**src/rtl/gslcd_fb_rd_responder.sv**
```systemverilog
// AXI4 read-only INCR burst responder serving the LCD framebuffer from a sync-read RAM.
// state | meaning
// IDLE  | arready high, waiting for an AR handshake
// BURST | issuing RAM reads and returning R beats until the RLAST handshake
module gslcd_fb_rd_responder #(
    parameter int          C_S00_AXI_ID_WIDTH   = 1,
    parameter int          C_S00_AXI_ADDR_WIDTH = 32,
    parameter int          C_S00_AXI_DATA_WIDTH = 32,
    parameter logic [63:0] C_MEM_BASE           = 64'd0,
    parameter int          C_MEM_WORDS          = 288000,
    parameter int          C_MEM_ADDR_WIDTH     = 19
) (
    input  logic                            s00_axi_aclk,
    input  logic                            s00_axi_areset,
    input  logic [C_S00_AXI_ID_WIDTH-1:0]   s00_axi_arid,
    input  logic [C_S00_AXI_ADDR_WIDTH-1:0] s00_axi_araddr,
    input  logic [7:0]                      s00_axi_arlen,
    input  logic [2:0]                      s00_axi_arsize,
    input  logic [1:0]                      s00_axi_arburst,
    input  logic                            s00_axi_arvalid,
    output logic                            s00_axi_arready,
    output logic [C_S00_AXI_ID_WIDTH-1:0]   s00_axi_rid,
    output logic [C_S00_AXI_DATA_WIDTH-1:0] s00_axi_rdata,
    output logic [1:0]                      s00_axi_rresp,
    output logic                            s00_axi_rlast,
    output logic                            s00_axi_rvalid,
    input  logic                            s00_axi_rready,
    output logic                            mem_en,
    output logic [C_MEM_ADDR_WIDTH-1:0]     mem_addr,
    input  logic [C_S00_AXI_DATA_WIDTH-1:0] mem_rdata
);

    localparam int IDW = C_S00_AXI_ID_WIDTH;
    localparam int AW  = C_S00_AXI_ADDR_WIDTH;
    localparam int DW  = C_S00_AXI_DATA_WIDTH;
    localparam int LSB = $clog2(DW / 8);
    // one spare bit so w+n past the top of the address space still compares as out of range
    localparam int WW  = AW + 1;

    localparam logic [AW-1:0] MEM_BASE  = C_MEM_BASE[AW-1:0];
    localparam logic [WW-1:0] MEM_WORDS = WW'(C_MEM_WORDS);

    typedef enum logic {S_IDLE, S_BURST} state_t;

    state_t          state_q, state_d;
    logic            arready_q;
    logic [IDW-1:0]  id_q;
    logic [WW-1:0]   word_q;
    logic [8:0]      beats_q;
    logic            below_q, err_q;
    logic            infl_v_q, infl_bad_q, infl_last_q;
    logic [DW-1:0]   fifo_data_q [2];
    logic            fifo_slv_q  [2];
    logic            fifo_last_q [2];
    logic            rd_ptr_q, wr_ptr_q;
    logic [1:0]      count_q;

    logic            ar_hs, pop, push, issue, beat_bad, last_issue, rlast_hs;
    logic [2:0]      occ;

    assign ar_hs      = s00_axi_arvalid & arready_q;
    assign pop        = (count_q != 2'd0) & s00_axi_rready;
    assign push       = infl_v_q;
    assign occ        = {1'b0, count_q} + {2'b00, infl_v_q} - {2'b00, pop};
    assign beat_bad   = err_q | below_q | (word_q >= MEM_WORDS);
    assign last_issue = (beats_q == 9'd1);
    assign issue      = (state_q == S_BURST) & (beats_q != 9'd0) & (occ < 3'd2);
    assign rlast_hs   = pop & fifo_last_q[rd_ptr_q];

    assign mem_en   = issue & ~beat_bad;
    assign mem_addr = word_q[C_MEM_ADDR_WIDTH-1:0];

    assign s00_axi_arready = arready_q;
    assign s00_axi_rid     = id_q;
    assign s00_axi_rvalid  = (count_q != 2'd0);
    assign s00_axi_rdata   = s00_axi_rvalid ? fifo_data_q[rd_ptr_q] : '0;
    assign s00_axi_rresp   = {s00_axi_rvalid & fifo_slv_q[rd_ptr_q], 1'b0};
    assign s00_axi_rlast   = s00_axi_rvalid & fifo_last_q[rd_ptr_q];

    always_comb begin
        state_d = state_q;
        case (state_q)
            S_IDLE:  if (ar_hs)    state_d = S_BURST;
            S_BURST: if (rlast_hs) state_d = S_IDLE;
            default: state_d = S_IDLE;
        endcase
    end

    always_ff @(posedge s00_axi_aclk or posedge s00_axi_areset) begin
        if (s00_axi_areset) begin
            state_q   <= S_IDLE;
            arready_q <= 1'b0;
        end else begin
            state_q   <= state_d;
            arready_q <= (state_d == S_IDLE);
        end
    end

    // burst context: beats_q counts down the beats still to be issued to the RAM
    always_ff @(posedge s00_axi_aclk or posedge s00_axi_areset) begin
        if (s00_axi_areset) begin
            id_q    <= '0;
            word_q  <= '0;
            beats_q <= '0;
            below_q <= 1'b0;
            err_q   <= 1'b0;
        end else if (ar_hs) begin
            id_q    <= s00_axi_arid;
            word_q  <= WW'((s00_axi_araddr - MEM_BASE) >> LSB);
            beats_q <= {1'b0, s00_axi_arlen} + 9'd1;
            below_q <= (s00_axi_araddr < MEM_BASE);
            err_q   <= (s00_axi_arburst != 2'b01) | (s00_axi_arsize != 3'(LSB));
        end else if (issue) begin
            word_q  <= word_q + 1'b1;
            beats_q <= beats_q - 9'd1;
        end
    end

    always_ff @(posedge s00_axi_aclk or posedge s00_axi_areset) begin
        if (s00_axi_areset) begin
            infl_v_q    <= 1'b0;
            infl_bad_q  <= 1'b0;
            infl_last_q <= 1'b0;
        end else begin
            infl_v_q    <= issue;
            infl_bad_q  <= beat_bad;
            infl_last_q <= last_issue;
        end
    end

    // issue throttling guarantees a push never lands on a full FIFO
    always_ff @(posedge s00_axi_aclk or posedge s00_axi_areset) begin
        if (s00_axi_areset) begin
            for (int i = 0; i < 2; i++) begin
                fifo_data_q[i] <= '0;
                fifo_slv_q[i]  <= 1'b0;
                fifo_last_q[i] <= 1'b0;
            end
            rd_ptr_q <= 1'b0;
            wr_ptr_q <= 1'b0;
            count_q  <= 2'd0;
        end else begin
            if (push) begin
                fifo_data_q[wr_ptr_q] <= infl_bad_q ? '0 : mem_rdata;
                fifo_slv_q[wr_ptr_q]  <= infl_bad_q;
                fifo_last_q[wr_ptr_q] <= infl_last_q;
                wr_ptr_q              <= ~wr_ptr_q;
            end
            if (pop) begin
                rd_ptr_q <= ~rd_ptr_q;
            end
            case ({push, pop})
                2'b10:   count_q <= count_q + 2'd1;
                2'b01:   count_q <= count_q - 2'd1;
                default: count_q <= count_q;
            endcase
        end
    end

endmodule
```
**config.mk**
```make
export PLATFORM = asap7
export DESIGN_NAME = gslcd_fb_rd_responder
export DESIGN_NICKNAME = d
export VERILOG_FILES = /design/src/rtl/gslcd_fb_rd_responder.sv
export SDC_FILE = /design/constraint.sdc
export NUM_CORES = 1
export LEC_CHECK = 0
export BUFFER_PORTS_ARGS = -buffer_cell BUFx2_ASAP7_75t_R
export CAP_MARGIN = 10
export CORE_ASPECT_RATIO = 2
export CORE_MARGIN = 2
export CORE_UTILIZATION = 30
export CORNER = BC
export DETAILED_ROUTE_END_ITERATION = 10
export PLACE_DENSITY = 0.57
export SYNTH_ARGS = -nofsm -noshare
export SYNTH_HDL_FRONTEND = slang
export SYNTH_SLANG_ARGS = --single-unit
```
**constraint.sdc**
```tcl
# times in ps, capacitances in fF
create_clock -name s00_axi_aclk -period 470 [get_ports s00_axi_aclk]
set_input_delay 47 -clock s00_axi_aclk [delete_from_list [all_inputs] [get_ports s00_axi_aclk]]
set_output_delay 47 -clock s00_axi_aclk [all_outputs]
set_load 2 [all_outputs]
```
==> flow_summary.yaml, run 1 <==
critical_path:
  start_kind: "register"
  worstSetupStartpoint: "beats_q[2]"
  crit_required_ps: 423
  arrival_ps: 290
  cpMaxStageDelayCell: "AND3x1"
  cp_cell_sequence: "AND5x1, AND3x1, OR3x1, NOR2x1, BUFx2"
  criticalPathCategory: "reg2out"
  r2r_start: "beats_q[2]"
  critPathMaxStageDelay_ps: 55
  worst-path-max-fanout: 20
  r2r_cells: 6
  crit_path_end_kind: "output pin"
route:
  drt_iter0_markers: 179
  m3_length_um: 1080
  wl_m2_um: 1090
  vias: 7772
  drc: 0
  finalWirelength_um: 2660
  first_pass_iters: 4
  highest_layer: "M5"
  wl_per_cell_um: 2.27
  wl_m4_um: 422
  ant_nets: 0
  viasPerCell: 6.64
power:
  powerDensity_mw_per_mm2: 15400
  ir_worst_vdd_mv: 4.29
  total_power_uw: 1930
  seqPwrFrac_pct: 26.4
  switching_share_pct: 40.1
  power.leakage_uw: 0.0636
  p_sw_uw: 776
  intPower_uw: 1160
  clockPowerShare_pct: 29.5
  p_comb_share_pct: 44.2
logic_synthesis:
  synth.distinct_cells: 35
  yosys.cell_count.top_type: "DFFASRHQNx1"
  synth_area_leader_cell: "DFFASRHQNx1"
  syn_inst: 757
  ys.flop_type: "DFFASRHQNx1"
  avgSynthCellArea_um2: 0.135
  synth_area_um2: 102
  ys_ff_latch: 121
  ys_async_sr_fraction_pct: 100
  ys_top_cells_by_area: "DFFASRHQNx1, AND3x1, AO21x1"
  synth_top_cell_area_share_pct: 44.8
  synth-seq-area-share_pct: 44.8
  yosysWarnings: 1
  yosys-top-cells-count: "DFFASRHQNx1, INVx1, AND3x1"
clocking:
  cts-buffers-inserted: 17
  htreeDepth: 4
  cts_buffer_depth: 2
  clkTransAtPathRegs_ps: 10
  cts-root-buf: "BUFx8"
  cts.sinks: 121
  clk_latency_ps: 59
  cts_resized: 0
  cts_tree: "built"
sta:
  finalSetupViolations: 0
  rsz0062_at_grt: "false"
  slew_viol_final: 0
  finalWorstSetupSlack_ps: 133
  fin_worst_skew_ps: 4.86
  period_needed_ps: 337
  hold_viol: 0
  fmax_ghz: 2.97
  min_period_over_period_pct: 71.7
  worstMarginPinSlew_ps: 215
  slew_headroom_pct: 32.9
  final.setup.tns_ps: 0
global_route:
  grt_max_degree: 67
  track_usage_pct: 6.32
  grt_overflow: 0
  grt_pass1_vias: 7040
  grt_pass1_wl_um: 4090
layout:
  syn_to_final_growth_pct: 22.5
  nets: 1047
  regArea_um2: 45.9
  fin_area_um2: 125
  nFillCells: 1713
  finalNonFillerCells: 1170
  multiInputGateArea_um2: 46.3
  diodes: 0
  drive_above_1_share_pct: 29.6
outcome:
  outcome: "completed"
die:
  initial_core_util_pct: 30.5
  die_h_um: 30.1
  core_area_um2: 336
  pin_count: 140
  die_w_um: 17.1
  rows: 96
  design.die.area_um2: 514
worst_hold_path:
  worstHoldPathType: "in2async"
flow_run:
  maxCapViolations: 0
placement:
  detailed_place_hpwl_um: 1780
  place_worst_setup_slack_ps: 193
  dp.cells: 1137
  io_buffers: 136
  placed_cell_area_um2: 119
  gp_congestion: 0.551
-- registers in the layout (all words and copies together), names as in the netlist, 2 cells and up --
| name | flops |
|---|---|
| fifo_data_q | 64 |
| word_q | 33 |
| beats_q | 9 |
| count_q | 2 |
| fifo_last_q | 2 |
| fifo_slv_q | 2 |
-- per-stage QoR --
step           hold WS [ps]  util, %
2_1_floorplan          36.9        -
3_3_place_gp           39.6     35.2
3_5_place_dp           38.8     35.3
4_1_cts                1.93     37.3
5_1_grt               0.988     37.3
6_report               3.88     37.3
-- cells in the final DEF, fill, tap and decap left out, drive strengths merged, types with 2 or more instances in the layout --
master / instances
AO21: 92
OA21: 8
AND5: 8
XOR2: 12
NOR2: 9
AOI211: 2
OR3: 16
AND3: 96
OR4: 21
OR5: 15
AO31: 2
BUF: 163
TIEHI: 121
AND4: 8
OR2: 12
OAI21: 13
DFFASRHQN: 121
AOI21: 7
XNOR2: 19
NAND2: 45
AO221: 3
AO32: 4
INV: 117
AND2: 16
OA211: 42
-- path summary, 6_finish.rpt --
path | end | slack [ps]
worst max-delay path | mem_en | 133
worst min-delay path | word_q[4] | 4
worst max register to register | word_q[0] | 200
worst min register to register | err_q | 40
max in group asynchronous | fifo_data_q[51] | 380
min in group s00_axi_aclk | word_q[12] | 5
-- repair_timing --
item,4_1_cts,5_1_grt
hold buffers,1,0
hold endpoints to repair,1,0
setup buffers,0,0
-- cell type report --
cell class | instances | area share (%)
clock inverter | 13 | 0.918
tap | 192 | 4.46
sequential | 121 | 36.6
multi-input combinational | 455 | 36.9
timing repair buffer | 144 | 8.68
clock buffer | 19 | 4.51
tie | 122 | 4.25
inverter | 104 | 3.66
-- cell families after synthesis --
| family | count (synthesis) | synth area share (%) |
|---|---|---|
| and+or+nand+nor | 248 | 22.4 |
| buffers and inverters | 179 | 9.85 |
| AOI/OAI and AO/OA | 176 | 18.0 |
| DFF | 121 | 44.8 |
| xor gates and xnor gates | 31 | 4.88 |
| other | 2 | 0.0854 |
-- critical path, delay by kind of cell (launching register included) --
family	cells	cell delay [ps]
and+or+nand+nor	4	157
DFF	1	50
buffers and inverters	1	19
-- metal layers --
layer / GRT usage (%) / vias to the layer above
M1: - / 2872
M2: 15.6 / 4338
M3: 10.2 / 511
M4: 4.11 / 51
M5: 1.75 / 0
M6: 0 / 0
M7: 0 / -
-- power groups by stage --
stage,combinational (uW),clock (uW),sequential (uW)
finish,854,570,510
detailed placement,860,0,514
global placement,857,0,514
global route,902,594,518
floorplan,743,0,483
CTS,864,578,510
Note: power is estimated with default switching activity, not from simulation.
==> inputs of run 2 (changes only) <==
- ABC_AREA: default -> 1
- PLACE_DENSITY: 0.57 -> 0.56
- clock period: 470 -> 350 ps (I/O delays scaled with it)
==> flow_summary.yaml, run 2 <==
outcome:
  outcome: "completed"
die:
  initial_core_util_pct: 30.4
  design.die.area_um2: 560
  die_w_um: 17.8
  rows: 101
  core_area_um2: 374
  pin_count: 140
  die_h_um: 31.5
route:
  wl_per_cell_um: 2.06
  first_pass_iters: 4
  finalWirelength_um: 2870
  drc: 0
  ant_nets: 0
  drt_iter0_markers: 95
  viasPerCell: 6.11
  vias: 8536
sta:
  slew_viol_final: 0
  final.setup.tns_ps: 0
  fin_worst_skew_ps: 5.91
  finalSetupViolations: 0
  slew_headroom_pct: 56.2
  min_period_over_period_pct: 78.2
  fmax_ghz: 3.65
  worstMarginPinSlew_ps: 140
  rsz0062_at_grt: "false"
  period_needed_ps: 274
  hold_viol: 0
logic_synthesis:
  yosys-top-cells-count: "INVx1, DFFASRHQNx1, AO21x1"
  synth_top_cell_area_share_pct: 40.3
  synth-seq-area-share_pct: 40.3
  yosys.cell_count.top_type: "INVx1"
  synth.distinct_cells: 32
  ys_async_sr_fraction_pct: 100
  ys.flop_type: "DFFASRHQNx1"
  avgSynthCellArea_um2: 0.129
  ys_top_cells_by_area: "DFFASRHQNx1, AO21x1, NAND2x1"
  ys_ff_latch: 121
  yosysWarnings: 1
  syn_inst: 883
  synth_area_um2: 114
  synth_area_leader_cell: "DFFASRHQNx1"
clocking:
  cts.sinks: 121
  cts_tree: "built"
  cts_buffer_depth: 2
  cts-root-buf: "BUFx8"
  htreeDepth: 4
  clkTransAtPathRegs_ps: 10
  cts-buffers-inserted: 17
  clk_latency_ps: 60
layout:
  reg.largest.list: "fifo_data_q x64, word_q x33, beats_q x9"
  largest_register_ff_count: 64
  top_register: "fifo_data_q"
  diodes: 0
  finalNonFillerCells: 1396
  nFillCells: 1838
  final_common_cell: "BUFx2"
  layout_common_cells: "BUFx2, INVx1, DFFASRHQNx1, TIEHIx1, AO21x1"
  nets: 1263
  regArea_um2: 45.9
  multiInputGateArea_um2: 56.6
  syn_to_final_growth_pct: 26.7
  drive_above_1_share_pct: 31.7
power:
  powerDensity_mw_per_mm2: 21200
  ir_worst_vdd_mv: 7.05
  power.leakage_uw: 0.0737
placement:
  gp_congestion: 0.536
  detailed_place_hpwl_um: 2060
  dp.cells: 1288
  io_buffers: 136
critical_path:
  criticalPathCategory: "reg2out"
  start_kind: "register"
  crit_required_ps: 315
  worst-path-max-fanout: 9
  arrival_ps: 239
  crit_path_end_kind: "output pin"
global_route:
  grt_pass1_wl_um: 4450
  track_usage_pct: 6.22
  grt_max_degree: 54
  grt_overflow: 0
  grt_pass1_vias: 8113
flow_run:
  maxCapViolations: 0
worst_hold_path:
  worstHoldPathType: "in2reg"
## run 2: area by class of cell
cell class	count	area share, %
Inverter	127	3.92
Timing Repair Buffer	228	11.9
Sequential cell	121	31.8
Multi-Input combinational cell	564	39.3
Tap cell	202	4.09
Tie cell	122	3.70
Clock buffer	19	3.97
Clock inverter	13	1.34
## run 2: per-stage QoR
step / total power [uW] / utilization (%) / instance area [um^2] / hold slack [ps] / setup slack [ps]
3_5_place_dp: 2270 / 35.0 / 131 / 39.1 / 87.0
4_1_cts: 3090 / 38.5 / 144 / 0.0589 / 72.0
2_1_floorplan: 2030 / - / 119 / 36.5 / 90.6
6_report: 3060 / 38.5 / 144 / 2.40 / 76.2
3_3_place_gp: 2260 / 35.0 / 131 / 39.0 / 89.9
5_1_grt: 3180 / 38.5 / 144 / 0.570 / 66.1
## run 2: path summary, 6_finish.rpt
check	to	start	slack (ps)	depth (start not counted)
min in group asynchronous	fifo_data_q[4]	s00_axi_areset	11	4
setup reg to reg	word_q[21]	beats_q[1]	79	8
max in group asynchronous	fifo_data_q[25]	s00_axi_areset	250	5
hold reg to reg	fifo_last_q[1]	infl_last_q	34	1
hold / removal	word_q[10]	s00_axi_araddr[12]	2	4
setup / recovery	mem_en	infl_v_q	76	6
## run 2: cells by family (layout without fill, tap and decap cells)
| group | Yosys count | count (layout) | synth area share [%] |
|---|---|---|---|
| compound gates | 236 | 236 | 21.6 |
| xor+xnor | 15 | 15 | 2.11 |
| buf+inv | 196 | 387 | 9.84 |
| flops | 121 | 121 | 40.3 |
| other cells | 2 | 122 | 0.0769 |
| simple gates | 313 | 313 | 26.1 |
## run 2: timing repair
item	CTS	global route
endpoints found under the hold margin	113	0
setup buffers	0	0
hold buffers	76	0
resized for setup	0	0
## run 2: where the power goes
| part | internal [uW] | switching (uW) | total (uW) |
|---|---|---|---|
| Combinational | 668 | 879 | 1550 |
| Clock | 495 | 302 | 797 |
| Sequential | 545 | 168 | 713 |
## run 2: layer usage
metal / wire length (um) / track usage [%] / part of all wire (%) / vias to the layer above
M6: 0 / 0 / 0 / 0
M7: 0 / 0 / 0 / -
M3: 1520 / 13.5 / 53 / 362
M1: - / - / - / 3326
M4: 202 / 1.86 / 7.0 / 61
M2: 1070 / 12.8 / 37 / 4787
M5: 84 / 1.98 / 2.9 / 0
## run 2: critical path, stage by stage (launching register included)
cell and delay [ps]:
DFFASRHQNx1 57, INVx1 25, AOI21x1 12, OA21x2 19, NAND2x2 27, NOR2x1 16
BUFx2 18
==> inputs of run 3 (changes only) <==
- clock period: 350 -> 270 ps (I/O delays scaled with it)
==> flow_summary.yaml, run 3 (same netlist as run 2, synthesis figures left out) <==
critical_path:
  reg2reg_slack_ps: 39
  start_kind: "register"
  crit_buf_inv: 1
  critical_path_depth: 6
  worst-path-max-fanout: 9
  worstSetupStartpoint: "beats_q[4]"
  r2r_cells: 7
  crit_required_ps: 243
  cpMaxStageDelayCell: "DFFASRHQNx1"
  critPathMaxStageDelay_ps: 58
  critical_path.top_delay_family: "simple AND/OR/NAND/NOR gates"
  endpoint: "mem_en"
  r2r_start: "beats_q[4]"
  crit_path_end_kind: "output pin"
  regToRegEndpoint: "word_q[21]"
  arrival_ps: 233
  crit_top_cell: "NAND2x2"
  criticalPathCategory: "reg2out"
  cp_cell_sequence: "NAND2x2, NOR3x1, NAND3x2, NAND2x2, NOR2x1, BUFx2"
power:
  total_power_uw: 4000
  power.leakage_uw: 0.0766
  powerDensity_mw_per_mm2: 27100
  ir_worst_vdd_mv: 7.58
placement:
  gp_congestion: 0.535
  io_buffers: 136
  detailed_place_hpwl_um: 2120
layout:
  layout_common_cells: "BUFx2, INVx1, DFFASRHQNx1, TIEHIx1, AO21x1"
  syn_to_final_growth_pct: 30.0
  nFillCells: 1982
  post-route-util_pct: 39.5
  drive_above_1_share_pct: 34.6
  largest_register_ff_count: 64
  diodes: 0
  nets: 1316
  reg.largest.list: "fifo_data_q x64, word_q x33, beats_q x9"
  final_common_cell: "BUFx2"
  top_register: "fifo_data_q"
sta:
  rsz0062_at_grt: "false"
  hold_viol: 0
  min_period_over_period_pct: 96.2
  whs_ps: 3.08
  fin_worst_skew_ps: 6.66
  slew_headroom_pct: 65.2
  worstMarginPinSlew_ps: 111
  finalSetupViolations: 0
  fmax_ghz: 3.85
  slew_viol_final: 0
  period_needed_ps: 260
  final.setup.tns_ps: 0
die:
  pin_count: 140
  die_w_um: 17.8
  initial_core_util_pct: 30.4
  die_h_um: 31.5
  core_area_um2: 374
  rows: 101
  design.die.area_um2: 560
route:
  wl_m4_um: 234
  wl_m2_um: 1050
  first_pass_iters: 4
  vias: 8763
  viasPerCell: 6.05
  finalWirelength_um: 2950
  drc: 0
  wl_per_cell_um: 2.04
  ant_nets: 0
  drt_iter0_markers: 148
  m3_length_um: 1590
outcome:
  outcome: "completed"
clocking:
  clkTransAtPathRegs_ps: 11
  cts_tree: "built"
  cts-buffers-inserted: 17
  cts-root-buf: "BUFx8"
  htreeDepth: 4
  clk_latency_ps: 61
  cts_buffer_depth: 2
  cts.sinks: 121
global_route:
  grt_pass1_wl_um: 4600
  grt_pass1_vias: 8456
  grt_overflow: 0
  grt_max_degree: 67
  track_usage_pct: 6.39
worst_hold_path:
  worstHoldPathType: "in2async"
flow_run:
  maxCapViolations: 0
==> run 3: changes by cell type in the layout (fill, tap and decap cells not counted), moves of 2 or more <==
cell,before,now
BUFx2,212,253
INVx4,4,2
INVx3,3,6
BUFx3,11,19
BUFx6f,5,9
==> run 3: tightest hold or removal path: stages <==
cell and delay (ps):
BUFx2 10, BUFx2 13, INVx3 34
==> run 3: layer usage <==
layer,share of wire [%],GRT usage [%],up-vias
M1,-,-,3431
M5,2.6,1.83,0
M7,0,0,-
M4,7.9,2.25,65
M3,54,14.4,349
M6,0,0,0
M2,36,12.4,4918
==> run 3: repair_timing <==
item | in CTS | in global routing
setup endpoints to repair | 0 | 12
hold buffers | 117 | 0
endpoints found under the hold margin | 141 | 0
resized for setup | 0 | 0
setup buffers | 0 | 5
==> run 3: layout make-up <==
class	count	area, um^2	share of cell area, %
clock buffers	19	5.77	3.91
clock inverters	12	1.30	0.878
inverters	127	5.64	3.82
multi-input cells	564	56.6	38.3
flip-flops and latches	121	45.9	31.0
well taps	202	5.89	3.98
tie cells	122	5.34	3.61
repair buffers	281	21.4	14.5
==> run 3: worst min-delay path by stage <==
| stage | endpoint | from | slack [ps] | depth (start not counted) |
|---|---|---|---|---|
| global route | fifo_data_q[12] | mem_rdata[12] | 0.9 | 4 |
| finish | s00_axi_rid | s00_axi_areset | 3 | 3 |
| detailed placement | word_q[12] | s00_axi_araddr[14] | 42 | 3 |
| global placement | word_q[12] | s00_axi_araddr[14] | 41 | 3 |
| CTS | fifo_data_q[2] | mem_rdata[2] | 0.02 | 4 |
| floorplan | word_q[12] | s00_axi_araddr[14] | 28 | 2 |
==> run 3: stage by stage <==
step	instance area, um^2	cells	worst slack [ps]
floorplan	119	1003	18.6
global placement	132	1295	47.3
detailed placement	132	1295	44.6
CTS	147	1443	3.38
global route	148	1448	0.149
finish	148	1448	10.2
==> run 3: power by group <==
| group | switching, uW | internal [uW] | total [uW] | leakage (uW) |
|---|---|---|---|---|
| registers | 223 | 707 | 930 | 0.0130 |
| clock network | 373 | 643 | 1020 | 0.00666 |
| logic | 1140 | 913 | 2060 | 0.0570 |
